**src/rtl/uart_rx_fifo_if.sv**
```systemverilog
// Receive-side bundle between the UART receiver/FIFO and the bridge that
// drains it: serial line in, FIFO head, occupancy and sticky error flags out.
interface uart_rx_fifo_if #(
    parameter int FIFO_DEPTH = 8
);
    logic                          rx;
    logic                          pop;
    logic                          clear_err;
    logic [7:0]                    rx_data;
    logic                          ready;
    logic [$clog2(FIFO_DEPTH):0]   count;
    logic                          overrun;
    logic                          frame_err;

    modport slave (
        input  rx, pop, clear_err,
        output rx_data, ready, count, overrun, frame_err
    );

    modport master (
        output rx, pop, clear_err,
        input  rx_data, ready, count, overrun, frame_err
    );
endinterface

```
**src/rtl/uart_rx_fifo.sv**
```systemverilog
// 8N1 UART receiver (LSB first) feeding a first-word-fall-through FIFO, with
// sticky overrun / framing-error flags for the bridge status word.
module uart_rx_fifo #(
    parameter int CLKS_PER_BIT = 434,
    parameter int FIFO_DEPTH   = 8
) (
    input  logic           clock_50M,
    input  logic           n_rst,
    uart_rx_fifo_if.slave  bus
);
    localparam int AW    = $clog2(FIFO_DEPTH);
    localparam int CW    = AW + 1;
    localparam int CNT_W = $clog2(CLKS_PER_BIT);

    localparam logic [CNT_W-1:0] HALF_END = CNT_W'(CLKS_PER_BIT / 2 - 1);
    localparam logic [CNT_W-1:0] BIT_END  = CNT_W'(CLKS_PER_BIT - 1);
    localparam logic [CW-1:0]    FULL_CNT = CW'(FIFO_DEPTH);

    typedef enum logic [2:0] {
        S_IDLE,
        S_START,
        S_DATA,
        S_STOP,
        S_BREAK
    } state_t;

    state_t            state;
    state_t            next_state;
    logic              rx_m;
    logic              rx_s;
    logic [CNT_W-1:0]  clk_cnt;
    logic [2:0]        bit_idx;
    logic [7:0]        shreg;
    logic [7:0]        mem [FIFO_DEPTH];
    logic [AW-1:0]     rd_ptr;
    logic [AW-1:0]     wr_ptr;
    logic [CW-1:0]     cnt_q;
    logic              overrun_q;
    logic              frame_err_q;

    logic              tick;
    logic              full;
    logic              pop_ok;
    logic              push;
    logic              drop;
    logic              bad_stop;

    // Sync flops reset high so a line already low at reset release is not a start bit
    always_ff @(posedge clock_50M or negedge n_rst) begin
        if (!n_rst) begin
            rx_m <= 1'b1;
            rx_s <= 1'b1;
        end else begin
            rx_m <= bus.rx;
            rx_s <= rx_m;
        end
    end

    assign tick   = (state == S_START) ? (clk_cnt == HALF_END) : (clk_cnt == BIT_END);
    assign full   = (cnt_q == FULL_CNT);
    assign pop_ok = bus.pop && (cnt_q != '0);

    always_ff @(posedge clock_50M or negedge n_rst) begin
        if (!n_rst) begin
            state <= S_IDLE;
        end else begin
            state <= next_state;
        end
    end

    always_comb begin
        next_state = state;
        unique case (state)
            S_IDLE:  if (!rx_s) next_state = S_START;
            S_START: if (tick) next_state = rx_s ? S_IDLE : S_DATA;
            S_DATA:  if (tick && bit_idx == 3'd7) next_state = S_STOP;
            S_STOP:  if (tick) next_state = rx_s ? S_IDLE : S_BREAK;
            S_BREAK: if (rx_s) next_state = S_IDLE;
            default: next_state = S_IDLE;
        endcase
    end

    always_comb begin
        push     = 1'b0;
        drop     = 1'b0;
        bad_stop = 1'b0;
        if (state == S_STOP && tick) begin
            if (rx_s) begin
                if (!full || bus.pop) push = 1'b1;
                else                  drop = 1'b1;
            end else begin
                bad_stop = 1'b1;
            end
        end
    end

    always_ff @(posedge clock_50M or negedge n_rst) begin
        if (!n_rst) begin
            clk_cnt <= '0;
            bit_idx <= '0;
        end else begin
            clk_cnt <= (state == S_IDLE || tick) ? '0 : clk_cnt + 1'b1;
            if (state == S_START)
                bit_idx <= '0;
            else if (state == S_DATA && tick)
                bit_idx <= bit_idx + 1'b1;
        end
    end

    // Datapath storage carries no reset; the empty-gated read mux hides stale contents
    always_ff @(posedge clock_50M) begin
        if (state == S_DATA && tick)
            shreg <= {rx_s, shreg[7:1]};
        if (push)
            mem[wr_ptr] <= shreg;
    end

    always_ff @(posedge clock_50M or negedge n_rst) begin
        if (!n_rst) begin
            rd_ptr      <= '0;
            wr_ptr      <= '0;
            cnt_q       <= '0;
            overrun_q   <= 1'b0;
            frame_err_q <= 1'b0;
        end else begin
            if (push)   wr_ptr <= wr_ptr + 1'b1;
            if (pop_ok) rd_ptr <= rd_ptr + 1'b1;
            unique case ({push, pop_ok})
                2'b10:   cnt_q <= cnt_q + 1'b1;
                2'b01:   cnt_q <= cnt_q - 1'b1;
                default: cnt_q <= cnt_q;
            endcase
            // A new event in the same cycle as clear_err keeps the flag set
            overrun_q   <= drop     | (overrun_q   & ~bus.clear_err);
            frame_err_q <= bad_stop | (frame_err_q & ~bus.clear_err);
        end
    end

    assign bus.ready     = (cnt_q != '0);
    assign bus.rx_data   = (cnt_q != '0) ? mem[rd_ptr] : 8'h00;
    assign bus.count     = cnt_q;
    assign bus.overrun   = overrun_q;
    assign bus.frame_err = frame_err_q;

endmodule

```
**src/flat_wrapper.sv**
```systemverilog
// flat-port wrapper written by rule: the top's interface ports become plain ports
module uart_rx_fifo_flat 
#(
    parameter int CLKS_PER_BIT = 434,
    parameter int FIFO_DEPTH   = 8
)
  (clock_50M, n_rst, bus_rx, bus_pop, bus_clear_err, bus_rx_data, bus_ready, bus_count, bus_overrun, bus_frame_err);
  uart_rx_fifo_if #(.FIFO_DEPTH(FIFO_DEPTH)) bus_i ();
  input  logic clock_50M;
  input  logic n_rst;
  input wire logic [$bits(bus_i.rx)-1:0] bus_rx;
  input wire logic [$bits(bus_i.pop)-1:0] bus_pop;
  input wire logic [$bits(bus_i.clear_err)-1:0] bus_clear_err;
  output wire logic [$bits(bus_i.rx_data)-1:0] bus_rx_data;
  output wire logic [$bits(bus_i.ready)-1:0] bus_ready;
  output wire logic [$bits(bus_i.count)-1:0] bus_count;
  output wire logic [$bits(bus_i.overrun)-1:0] bus_overrun;
  output wire logic [$bits(bus_i.frame_err)-1:0] bus_frame_err;
  assign bus_i.rx = bus_rx;
  assign bus_i.pop = bus_pop;
  assign bus_i.clear_err = bus_clear_err;
  assign bus_rx_data = bus_i.rx_data;
  assign bus_ready = bus_i.ready;
  assign bus_count = bus_i.count;
  assign bus_overrun = bus_i.overrun;
  assign bus_frame_err = bus_i.frame_err;
  uart_rx_fifo #(.CLKS_PER_BIT(CLKS_PER_BIT), .FIFO_DEPTH(FIFO_DEPTH)) u_core (.clock_50M(clock_50M), .n_rst(n_rst), .bus(bus_i));
endmodule
```
**config.mk**
```make
export PLATFORM = ihp-sg13g2
export DESIGN_NAME = uart_rx_fifo_flat
export DESIGN_NICKNAME = d
export VERILOG_FILES = /design/src/rtl/uart_rx_fifo_if.sv /design/src/rtl/uart_rx_fifo.sv /design/src/flat_wrapper.sv
export SDC_FILE = /design/constraint.sdc
export NUM_CORES = 1
export LEC_CHECK = 0
export BUFFER_PORTS_ARGS = -buffer_cell sg13g2_buf_4
export CAP_MARGIN = 20
export CORE_AREA = 18 18 161 164
export DETAILED_ROUTE_END_ITERATION = 10
export DIE_AREA = 0 0 179 182
export PLACE_DENSITY = 0.65
export SLEW_MARGIN = 20
export SYNTH_ARGS = -nofsm -noshare
export SYNTH_HDL_FRONTEND = slang
export SYNTH_SLANG_ARGS = --single-unit
```
**constraint.sdc**
```tcl
create_clock -name clock_50M -period 1.38 [get_ports clock_50M]
set_input_delay 0.069 -clock clock_50M [delete_from_list [all_inputs] [get_ports clock_50M]]
set_output_delay 0.069 -clock clock_50M [all_outputs]
set_load 0.03 [all_outputs]
```
; After elaboration in Yosys (flattened, before gate mapping)
; Memories as Yosys holds them, arrays and structs flattened.
; Cells that the tools add are included.
[totals]
rom_bits = 0
output_inout_bits = 15
in_bits = 5
ram_bits = 64
latchBits = 0
memories = 1
regBits = 37
[op_classes]
n_div = 0
order_cmp = 0
n_addsub = 6
n_eq_ne = 15
shift = 0
n_bitwise = 5
n_mul = 0
reduce_logical = 12
mux = 24
[mem_list]
columns = name, depth, word_bits, rd, rd_clocked_by_memory_dff, wr, line
row1 = u_core.mem, 8, 8, 1, 0, 1, uart_rx_fifo.sv:34  ; logic [7:0] mem [FIFO_DEPTH];
[ops]
columns = op, n
row1 = $mux 3, 8
row2 = $pmux 3 s5, 1
row3 = $mux 1, 11
row4 = $add 3x1->3 const B, 3
row5 = $add 9x1->9 const B, 1
row6 = $eq 9x8->1 const B, 1
row7 = $eq 9x9->1 const B, 1
row8 = $mux 9, 1
row9 = $mux 8, 1
row10 = $ne 2x1->1 const B, 4
row11 = $pmux 4 s2, 1
row12 = $eq 3x2->1 const B, 2
row13 = $eq 3x3->1 const B, 2
row14 = $reduce_and 5->1, 1
row15 = $add 4x1->4 const B, 1
row16 = $eq 4x4->1 const B, 1
row17 = $logic_and 1x1->1, 4
row18 = $reduce_bool 2->1, 2
row19 = $reduce_bool 4->1, 1
row20 = $sub 4x1->4 const B, 1
row21 = $eq 3x1->1 const B, 1
row22 = $logic_not 3->1, 1
row23 = $and 1x1->1, 2
row24 = $eq 2x1->1 const B, 1
row25 = other kinds (7), 9

; Longest topological paths before layout
; Gate-level depths: netlist of run 1.
[logic_depth]
ltp_word = 8
mapped_depth = 9
mapped_depth_nobuf = 5

; Least setup slack after synthesis of run 1
; OpenSTA, ideal clock, no wires.
[synth_path]
kind = reg2reg
startpoint = register u_core.cnt_q[0], in the netlist u_core.bus.count[0]
endpoint = memory u_core.mem[4][1]
period_less_slack_ps = 1337
slack_ps = 43
path_buffers = 4
path_stages_with_launch = 10
arrival_ps = 1214
cell_sequence = dfrbpq_1 > buf_2 > nor3_1 > nand3b_1 > nand4_1 > buf_4 > buf_16 > nor4_2 > buf_8 > mux2_1
[synth_via]
elab_chain_cells = 8
[synth_lines]
columns = element, line
row1 = start: declaration, uart_rx_fifo.sv:37  ; logic [CW-1:0] cnt_q;
row2 = start signal: assignment, uart_rx_fifo.sv:129  ; 2'b10: cnt_q <= cnt_q + 1'b1;
row3 = start signal: assignment, uart_rx_fifo.sv:130  ; 2'b01: cnt_q <= cnt_q - 1'b1;
row4 = start signal: assignment, uart_rx_fifo.sv:131  ; default: cnt_q <= cnt_q;
row5 = $eq 4x4->1, uart_rx_fifo.sv:60  ; assign full = (cnt_q == FULL_CNT);
row6 = $logic_not 1->1, uart_rx_fifo.sv:89  ; if (!full || bus.pop) push = 1'b1;
row7 = $logic_or 1x1->1, uart_rx_fifo.sv:89
row8 = $mux 1, uart_rx_fifo.sv:89
row9 = $mux 1, uart_rx_fifo.sv:88  ; if (rx_s) begin
row10 = $mux 1, uart_rx_fifo.sv:87  ; if (state == S_STOP && tick) begin
row11 = $mux 1, uart_rx_fifo.sv:114  ; if (push)
row12 = $mux 1 (not written as such), uart_rx_fifo.sv:115  ; mem[wr_ptr] <= shreg;
row13 = end: declaration, uart_rx_fifo.sv:34
; Every way passes these cells.

; Final worst setup path of run 1
[layout_path]
startpoint = register u_core.state[1]
endpoint = memory u_core.mem[3][3]
[layout_via]
elab_chain_cells = 6
word_cells_on_any_way = 7
cone_classes = 2 x eq/ne / 4 x mux / 1 x reduce/logical
[layout_lines]
columns = element, line
row1 = start: declaration, uart_rx_fifo.sv:27  ; state_t state;
row2 = start signal: assignment, uart_rx_fifo.sv:67  ; state <= next_state;
row3 = $eq 3x1->1, uart_rx_fifo.sv:59  ; assign tick = (state == S_START) ? (clk_cnt == HALF_END) : (clk_cnt == BIT_END);
row4 = $mux 1, uart_rx_fifo.sv:59
row5 = $logic_and 1x1->1 (*), uart_rx_fifo.sv:87
row6 = $mux 1 (*), uart_rx_fifo.sv:87
row7 = $mux 1 (*), uart_rx_fifo.sv:114
row8 = $mux 1 (not written as such) (*), uart_rx_fifo.sv:115
; Mark *: on every way between the ends. The rest lies on a longest branch, timed or not.

==> results of run 1 <==
## power by group through the flow
stage | logic [W] | registers (W) | clock network (W)
2_1_floorplan | 0.00106 | 0.00438 | 0
3_3_place_gp | 0.00138 | 0.00435 | 0
3_5_place_dp | 0.00139 | 0.00436 | 0
4_1_cts | 0.00144 | 0.00433 | 0.00267
5_1_grt | 0.00160 | 0.00436 | 0.00277
6_report | 0.00149 | 0.00435 | 0.00262
## layout by cell type, fill, tap and decap left out, types with 8 or more instances in the layout
cell      count
dfrbpq_1     95
mux2_1       74
tiehi        72
buf_1        56
buf_4        23
inv_1        21
nand2_1      18
nor2_1       17
mux4_1       16
buf_16       16
nand2b_1     14
buf_8        13
nor4_2       11
a21oi_1      11
xnor2_1      10
nor3_1        8
buf_2         8
## final cells by class
type                       instances  area (um^2)  share of cell area [%]
timing repair buffer             102         1145                   10.34
clock inverter                    11        59.88                  0.5408
sequential                       101         4959                   44.79
clock buffer                      17        749.3                   6.768
inverter                          11        61.69                  0.5572
multi-input combinational        237         3574                   32.28
tie                               72        522.5                   4.720
## metal layers
metal | routed length (um) | up-vias
Metal1 | - | 1710
Metal5 | 0 | -
Metal3 | 5780 | 65
Metal2 | 8054 | 1434
Metal4 | 361 | 0
## final timing paths
path / start / end / depth (start not counted)
worst max register to register: u_core.state[1] / u_core.mem[3][3] / 7
worst min-delay path: bus_pop / u_core.rd_ptr[0] / 3
worst max-delay path: u_core.state[1] / u_core.mem[3][3] / 7
max in group asynchronous: n_rst / u_core.rd_ptr[0] / 3
min in group asynchronous: n_rst / u_core.clk_cnt[1] / 2
worst min register to register: u_core.rx_m / u_core.rx_s / 0
## registers in the layout, summed over array words and instances (netlist names)
| name | count |
|---|---|
| u_core.bus.overrun | 1 |
| u_core.bus.frame_err | 1 |
| u_core.clk_cnt | 9 |
| u_core.shreg | 8 |
| u_core.bus.count | 4 |
| u_core.bit_idx | 3 |
| u_core.state | 3 |
| u_core.wr_ptr | 3 |
| u_core.mem | 64 |
| u_core.rx_m | 1 |
| u_core.rd_ptr | 3 |
| u_core.rx_s | 1 |
## cells in the mapped netlist, types with 7 or more instances
library cell  number
xor2_1             7
inv_1             10
nand4_1            7
buf_8             10
a21oi_1           11
nor3_1            10
nor4_2             8
mux4_1            16
nand2_1           18
nand2b_1          15
xnor2_1           10
buf_2              8
nor2_1            18
mux2_1            74
nand3_1            7
buf_1             15
dfrbpq_1         101
## tightest hold or removal path, stage by stage
cell      delay (ns)
buf_4           0.07
nand2b_1        0.10
xnor2_1         0.07
## kinds of logic (layout without fill, tap and decap cells)
kind of cell              count (synthesis)  after routing  share of synthesized area (%)
AOI/OAI and AO/OA                        21             21                          2.349
xor gates and xnor gates                 17             17                          2.731
and+or+nand+nor                         108            108                          11.97
DFF                                     101            101                          54.76
muxes                                    91             91                          21.83
other                                     1             72                        0.08032
buffers and inverters                    48            141                          6.285
## stage by stage
stage	TNS (ns)	area, um^2	total power, W	instances
2_1_floorplan	0	9551	0.005439	458
3_3_place_gp	0	9867	0.005733	500
3_5_place_dp	-0.06174	9867	0.005749	500
4_1_cts	0	10800	0.008433	536
5_1_grt	-2.443	11070	0.008730	551
6_report	0	11070	0.008455	551
## what timing repair did
| action | in CTS | in global routing |
|---|---|---|
| hold buffers | 3 | 0 |
| endpoints found under the setup margin | 48 | 84 |
| hold endpoints to repair | 7 | 0 |
| gates cloned | 0 | 0 |
| resized for setup | 7 | 32 |
| setup buffers | 5 | 15 |
| pin swaps | 6 | 13 |
==> flow_summary_export.csv, run 1 <==
group,metric,value,unit
sta,finalSetupViolations,0,
setup_path,path_delay_family,"simple AND/OR/NAND/NOR gates",
synthesis,yosysSeqAreaShare,54.76,%
routing,vias_per_cell,5.824,
pwr,p_int,0.006869,W
synthesis,avgSynthCellArea,23.35,um^2
global_routing,use_metal2,15.74,%
final_layout,diodes,0,
sta,whs,0.04945,ns
setup_path,critical-path-max-stage-delay,0.22,ns
sta,drv_slew,0,
sta,fanout_violations,1,
setup_path,path_cells,"nor2_2 -> and2_2 -> mux2_2 -> buf_1 -> nor4_2 -> buf_2 -> mux2_1",
synthesis,ys_warn_count,1,
global_routing,grt_pass1_wl,22670,um
sta,rsz0062_at_grt,"yes",
floorplan,rows,38,
sta,fin_ws,0.004890,ns
setup_path,endpoint_kind,"flop",
global_routing,first_global_vias,3395,
clock_tree,clk_latency,0.30,ns
status,status,"complete, but fails checks",
hold_path,hold_path_class,"input pin to flop",
global_routing,grt_max_degree,17,
global_routing,gr-usage-all-layers,6.137,%
synthesis,ys_types,38,
floorplan,dieHeight,182,um
floorplan,core_area,20480,um^2
pwr,powerDensity,763.6,nW/um^2
placement,gp_congestion,0.4388,
floorplan,ios,20,
sta,hold_viol,0,
pwr,pwr-share-seq,51.4,%
floorplan,fp.dieW,179,um
setup_path,worstSetupPathType,"flop to flop",
synthesis,ys_ff_latch,101,
sta,fmax,0.7272,GHz
final_layout,area_delta_synth_final,22.53,%
clock_tree,ctsHtreeMaxLevel,4,
routing,wl_per_cell,25.76,um
clock_tree,clkTransAtPathRegs,0.03,ns
floorplan,start_util,44.13,%
routing,drc,0,
routing,drt_first_pass_iters,4,
global_routing,antenna_found_initial,0,
setup_path,critPathRequiredTime,1.56,ns
placement,place_ws,-0.01266,ns
routing,drt_iter0_markers,144,
synthesis,ys_top_cells_by_area,"dfrbpq_1 55%, mux2_1 15%, mux4_1 6.7%",
pwr,combPwrFrac,17.6,%
final_layout,nFillCells,1062,
floorplan,dieArea,32580,um^2
synthesis,synth_top_area_share,54.76,%
global_routing,overflow,0,
final_layout,fin_util,54.07,%
routing,ant_nets,0,
global_routing,busiest_layer,"Metal2",
synthesis,yosysTopAreaCell,"dfrbpq_1",
floorplan,nWellTaps,0,
sta,finalClockSkew,0.004242,ns
synthesis,netlist_instances,387,
sta,slew_headroom,90.22,%
setup_path,critPathBufInv,2,
final_layout,drive_above_1_share,16.70,%
job,maxCapViolations,0,
clock_tree,cts.sinks,101,
pwr,peakVddDrop,7589,uV
global_routing,grt_util_metal4,0.3114,%
pwr,swShare,18.75,%
setup_path,crit_slowest_cell,"nor4_2",
routing,totalWireLength,14200,um
clock_tree,cts-root-buf,"buf_8",
pwr,switchingPower,0.001585,W
synthesis,ys.flop_type,"dfrbpq_1",
clock_tree,cts_buffers,17,
pwr,clockPowerShare,31.0,%
setup_path,path_max_fanout,5,
clock_tree,cts_tree,"built",
setup_path,crit_arrival,1.55,ns
placement,port_buffers,19,
routing,vias,3209,
global_routing,metal3_usage,9.153,%
pwr,cellLeakagePower,664.2,nW
setup_path,reg2reg_slack,0.005,ns
sta,worst_pin_slew,0.2451,ns
sta,fin_crit,1.375,ns
clock_tree,clk_path_buf_depth,2,
setup_path,cp-start-kind,"flop",
placement,dpl.hpwl,10020,um
synthesis,syn_area,9036,um^2
sta,finalCritPeriodShare,99.65,%
final_layout,nets,547,
status,violations,"fanout limit",
Power figures use the tool's default switching activity.
==> run 2: changes to the inputs <==
CORE_AREA = 18 18 220 123   (was 18 18 161 164)
DIE_AREA = 0 0 238 141   (was 0 0 179 182)
PLACE_DENSITY = not set   (was 0.65)
==> flow_summary_export.csv, run 2 (synthesized netlist as in run 1, its figures left out) <==
group,metric,value,unit
sta,hold_viol,0,
floorplan,nWellTaps,0,
final_layout,layout_commonest_cell,"dfrbpq_1",
clock_tree,ctsHtreeMaxLevel,4,
setup_path,worstSetupPathType,"flop to flop",
sta,finalCritPeriodShare,98.50,%
clock_tree,clk_latency,0.30,ns
floorplan,rows,27,
final_layout,fin_util,53.31,%
floorplan,dieArea,33560,um^2
sta,worst_pin_slew,0.3107,ns
floorplan,fp.dieW,238,um
final_layout,drive_above_1_share,16.67,%
setup_path,crit_slowest_cell,"dfrbpq_1",
pwr,powerDensity,776.8,nW/um^2
pwr,cellLeakagePower,677.6,nW
final_layout,top_register,"u_core.mem",
floorplan,start_util,43.92,%
setup_path,critPathMostFrequentCell,"buf_1",
setup_path,crit_arrival,1.52,ns
sta,finalSetupViolations,0,
status,violations,"fanout limit",
clock_tree,clk_path_buf_depth,2,
final_layout,largest_reg_flops,64,
floorplan,dieHeight,141,um
routing,drc,0,
routing,drt_iter0_markers,116,
final_layout,diodes,0,
placement,place_inst,492,
sta,rsz0062_at_grt,"yes",
sta,fin_crit,1.359,ns
placement,placed_area,9874,um^2
placement,dpl.hpwl,11640,um
clock_tree,cts-root-buf,"buf_8",
sta,fanout_violations,1,
clock_tree,cts.sinks,101,
sta,slew_headroom,87.61,%
routing,ant_nets,0,
sta,drv_slew,0,
final_layout,most-common-layout-cells,"94 x dfrbpq_1, 74 x mux2_1, 72 x tiehi",
setup_path,critical-path-max-stage-delay,0.19,ns
global_routing,grt_max_degree,17,
pwr,peakVddDrop,10440,uV
routing,wl_per_cell,28.95,um
routing,vias_per_cell,5.928,
global_routing,gr-usage-all-layers,6.416,%
global_routing,first_global_vias,3517,
global_routing,antenna_found_initial,0,
global_routing,overflow,0,
clock_tree,cts_tree,"built",
final_layout,area_delta_synth_final,21.39,%
placement,place_ws,0.004435,ns
final_layout,finalInstanceArea,10970,um^2
routing,drt_first_pass_iters,4,
final_layout,nets,536,
setup_path,endpoint_kind,"flop",
setup_path,path_cells,"nor2_2 -> and3_2 -> buf_1 -> buf_1 -> buf_1 -> buf_1 -> nand4_1 -> buf_2 -> and4_1 -> nor3_1",
status,status,"complete, but fails checks",
placement,port_buffers,19,
hold_path,hold_path_class,"input pin to flop",
setup_path,critPathRequiredTime,1.54,ns
sta,fmax,0.7357,GHz
clock_tree,clkTransAtPathRegs,0.03,ns
sta,fin_ws,0.02075,ns
placement,gp_congestion,0.4585,
setup_path,path_max_fanout,6,
floorplan,core_area,20580,um^2
routing,vias,3201,
job,maxCapViolations,0,
setup_path,reg2reg_slack,0.02,ns
clock_tree,cts_buffers,17,
sta,finalClockSkew,0.01273,ns
final_layout,layout.cells.non_filler,540,
floorplan,ios,20,
setup_path,cp-start-kind,"flop",
routing,totalWireLength,15630,um
global_routing,grt_pass1_wl,23980,um
final_layout,top_regs,"u_core.mem (64), u_core.clk_cnt (9), u_core.shreg (8)",
==> run 2: per-stage QoR <==
step	hold slack (ns)	setup TNS [ns]	total power [W]
6_report	0.04317	0	0.008520
5_1_grt	0.02194	-0.7049	0.008774
4_1_cts	0.01369	0	0.008469
3_5_place_dp	0.1874	0	0.005770
3_3_place_gp	0.1842	0	0.005750
2_1_floorplan	0.1198	0	0.005439
==> run 2: layer usage <==
layer | GRT usage (%) | wire length (um) | up-vias
Metal5 | 0 | 0 | -
Metal3 | 13.10 | 8837 | 49
Metal1 | - | - | 1681
Metal4 | 0.1876 | 192 | 0
Metal2 | 12.18 | 6603 | 1471
==> run 2: layout make-up <==
type / instances / area, um^2
Fill cell: 1070 / 9607
Sequential cell: 101 / 4961
Multi-Input combinational cell: 237 / 3573
Timing Repair Buffer: 91 / 1041
Clock buffer: 17 / 749.3
Tie cell: 72 / 522.5
Inverter: 11 / 61.69
Clock inverter: 11 / 59.88
==> run 2: repair_timing <==
| action | 4_1_cts | 5_1_grt |
|---|---|---|
| pin swaps | 1 | 13 |
| resized for setup | 8 | 18 |
| setup buffers | 0 | 17 |
| hold endpoints to repair | 8 | 0 |
| endpoints found under the setup margin | 19 | 75 |
| hold buffers | 3 | 0 |
==> run 2: worst max-delay path: cells and delay by family, from the launching register on <==
kind | cells | cell delay, ns
buf+inv | 5 | 0.44
simple gates | 5 | 0.59
flops | 1 | 0.19
==> run 2: power breakdown <==
part / total (W) / switching [W] / internal (W)
registers: 0.00438 / 0.000144 / 0.00424
logic: 0.00148 / 0.000604 / 0.000880
clock network: 0.00266 / 0.000896 / 0.00176
==> run 2: path summary, 6_finish.rpt <==
| path | cells after the start | start | to |
|---|---|---|---|
| min reg2reg | 0 | u_core.rx_m | u_core.rx_s |
| max | 10 | u_core.clk_cnt[2] | u_core.bus.count[2] |
| max in group asynchronous | 3 | n_rst | u_core.rd_ptr[0] |
| max reg2reg | 10 | u_core.clk_cnt[2] | u_core.bus.count[2] |
| min | 3 | bus_pop | u_core.rd_ptr[0] |
| min in group asynchronous | 2 | n_rst | u_core.bus.frame_err |
==> run 3: changes to the inputs <==
CORE_AREA = 18 18 201 113   (was 18 18 220 123)
DIE_AREA = 0 0 219 131   (was 0 0 238 141)
PLACE_DENSITY = 0.77   (was not set)
==> flow_summary_export.csv, run 3 (synthesized netlist as in run 1, its figures left out) <==
group,metric,value,unit
status,status,"complete, but fails checks",
status,violations,"fanout limit",
routing,vias_per_cell,5.744,
placement,place_ws,-0.01027,ns
final_layout,nets,531,
setup_path,worstSetupPathType,"flop to flop",
clock_tree,clkTransAtPathRegs,0.03,ns
clock_tree,cts_buffers,17,
global_routing,overflow,0,
sta,fanout_violations,1,
placement,port_buffers,19,
global_routing,grt_max_degree,17,
pwr,combPwrFrac,17.2,%
clock_tree,clk_path_buf_depth,2,
setup_path,path_max_fanout,8,
global_routing,grt_pass1_wl,21510,um
final_layout,most-common-layout-cells,"96 x dfrbpq_1, 74 x mux2_1, 72 x tiehi",
pwr,p_int,0.006844,W
hold_path,hold_path_class,"input pin to flop",
placement,dpl.hpwl,9780,um
final_layout,nFillCells,749,
sta,fin_ws,0.07449,ns
floorplan,ios,20,
setup_path,reg2reg_slack,0.07,ns
global_routing,gr-usage-all-layers,6.579,%
routing,metal4_length,121,um
pwr,pwr-share-seq,51.5,%
placement,gp_congestion,0.4556,
final_layout,top_regs,"u_core.mem (64), u_core.clk_cnt (9), u_core.shreg (8)",
final_layout,largest_reg_flops,64,
routing,wl_metal2,7654,um
job,maxCapViolations,0,
pwr,powerDensity,776.7,nW/um^2
global_routing,first_global_vias,3232,
routing,drt_iter0_markers,154,
final_layout,top_register,"u_core.mem",
floorplan,dieHeight,131,um
sta,finalCritPeriodShare,94.60,%
setup_path,path_delay_family,"simple AND/OR/NAND/NOR gates",
final_layout,multi_input_comb_area,3534,um^2
final_layout,drive_above_1_share,14.39,%
routing,drt_first_pass_iters,4,
sta,fin_crit,1.306,ns
pwr,switchingPower,0.001589,W
sta,slew_headroom,90.45,%
routing,wl_per_cell,25.65,um
setup_path,cp-start-kind,"flop",
setup_path,critPathRequiredTime,1.56,ns
routing,ant_nets,0,
setup_path,path_cells,"nor2_2 -> and2_1 -> mux2_2 -> buf_4 -> nor4_2 -> buf_8 -> mux2_1",
pwr,swShare,18.85,%
pwr,clockPowerShare,31.3,%
final_layout,area_delta_synth_final,20.18,%
sta,worst_pin_slew,0.2396,ns
sta,fmax,0.7660,GHz
setup_path,crit_arrival,1.48,ns
sta,hold_viol,0,
setup_path,crit_slowest_cell,"dfrbpq_1",
pwr,peakVddDrop,5643,uV
floorplan,nWellTaps,0,
floorplan,fp.dieW,219,um
clock_tree,ctsHtreeMaxLevel,4,
final_layout,layout_commonest_cell,"dfrbpq_1",
clock_tree,clk_latency,0.30,ns
routing,drc,0,
final_layout,diodes,0,
sta,finalClockSkew,0.01196,ns
routing,totalWireLength,13720,um
setup_path,endpoint_kind,"flop",
setup_path,critical-path-max-stage-delay,0.20,ns
routing,metal3_length,5934,um
floorplan,start_util,54.61,%
routing,vias,3073,
setup_path,critPathBufInv,2,
clock_tree,cts.sinks,101,
sta,drv_slew,0,
pwr,cellLeakagePower,433.8,nW
floorplan,dieArea,28690,um^2
global_routing,antenna_found_initial,0,
sta,tns,0,ns
sta,rsz0062_at_grt,"yes",
clock_tree,cts_tree,"built",
floorplan,core_area,16550,um^2
final_layout,seqCellArea,4957,um^2
clock_tree,cts-root-buf,"buf_8",
floorplan,rows,24,
sta,finalSetupViolations,0,
## run 3: changes by cell type in the layout (fill, tap and decap cells not counted), moves of 2 or more
cell and delta:
a21oi_1 +5, a21oi_2 -5, buf_1 -2, buf_4 -2, dfrbpq_1 +2, dfrbpq_2 -2
## run 3: path summary, 6_finish.rpt
| path | from | end | cells past startpoint |
|---|---|---|---|
| min | bus_pop | u_core.bus.overrun | 3 |
| min in group asynchronous | n_rst | u_core.bus.overrun | 2 |
| max in group asynchronous | n_rst | u_core.wr_ptr[0] | 3 |
| min reg2reg | u_core.rx_m | u_core.rx_s | 0 |
| max | u_core.state[1] | u_core.mem[6][2] | 7 |
| max reg2reg | u_core.state[1] | u_core.mem[6][2] | 7 |
## run 3: through the flow
stage / total power (W) / std cells / cell area, um^2 / utilization (%) / hold slack, ns
global route: 0.008707 / 535 / 10860 / 65.63 / 0.08578
CTS: 0.008446 / 530 / 10790 / 65.22 / 0.05795
floorplan: 0.005439 / 458 / 9551 / - / 0.1198
finish: 0.008434 / 535 / 10860 / 65.63 / 0.06853
detailed placement: 0.005785 / 498 / 9914 / 59.91 / 0.1885
global placement: 0.005765 / 498 / 9914 / 59.91 / 0.1862
## run 3: layout make-up
cell class              count  area share (%)
inverters                  11          0.5681
repair buffers             86           8.972
tie cells                  72           4.812
multi-input cells         237           32.55
clock buffers              17           6.901
flip-flops and latches    101           45.65
clock inverters            11          0.5514
## run 3: worst register-to-register path, stage by stage, from the launching register on
cell and delay (ns):
dfrbpq_1 0.20, nor2_2 0.07, and2_1 0.11, mux2_2 0.19, buf_4 0.11, nor4_2 0.18
buf_8 0.14, mux2_1 0.17
## run 3: per-layer routing
metal	vias to the layer above	global-route usage (%)	part of all wire, %
Metal1	1673	-	-
Metal3	37	10.58	43
Metal4	4	0	0.88
Metal5	-	0	0.073
Metal2	1359	16.39	56
## run 3: power by group through the flow
stage | sequential (W) | combinational, W | clock [W]
after global placement | 0.00436 | 0.00140 | 0
after floorplan | 0.00438 | 0.00106 | 0
after global routing | 0.00436 | 0.00155 | 0.00280
final | 0.00434 | 0.00145 | 0.00264
after detailed placement | 0.00437 | 0.00142 | 0
after CTS | 0.00433 | 0.00144 | 0.00268
## run 3: what timing repair did
item                       in CTS  in global routing
gates resized for setup         2                  8
hold endpoints to repair        6                  0
setup endpoints to repair      38                 68
cloned                          0                  0
hold buffers                    3                  0
pin swaps                       1                 11
setup buffers                   1                  5
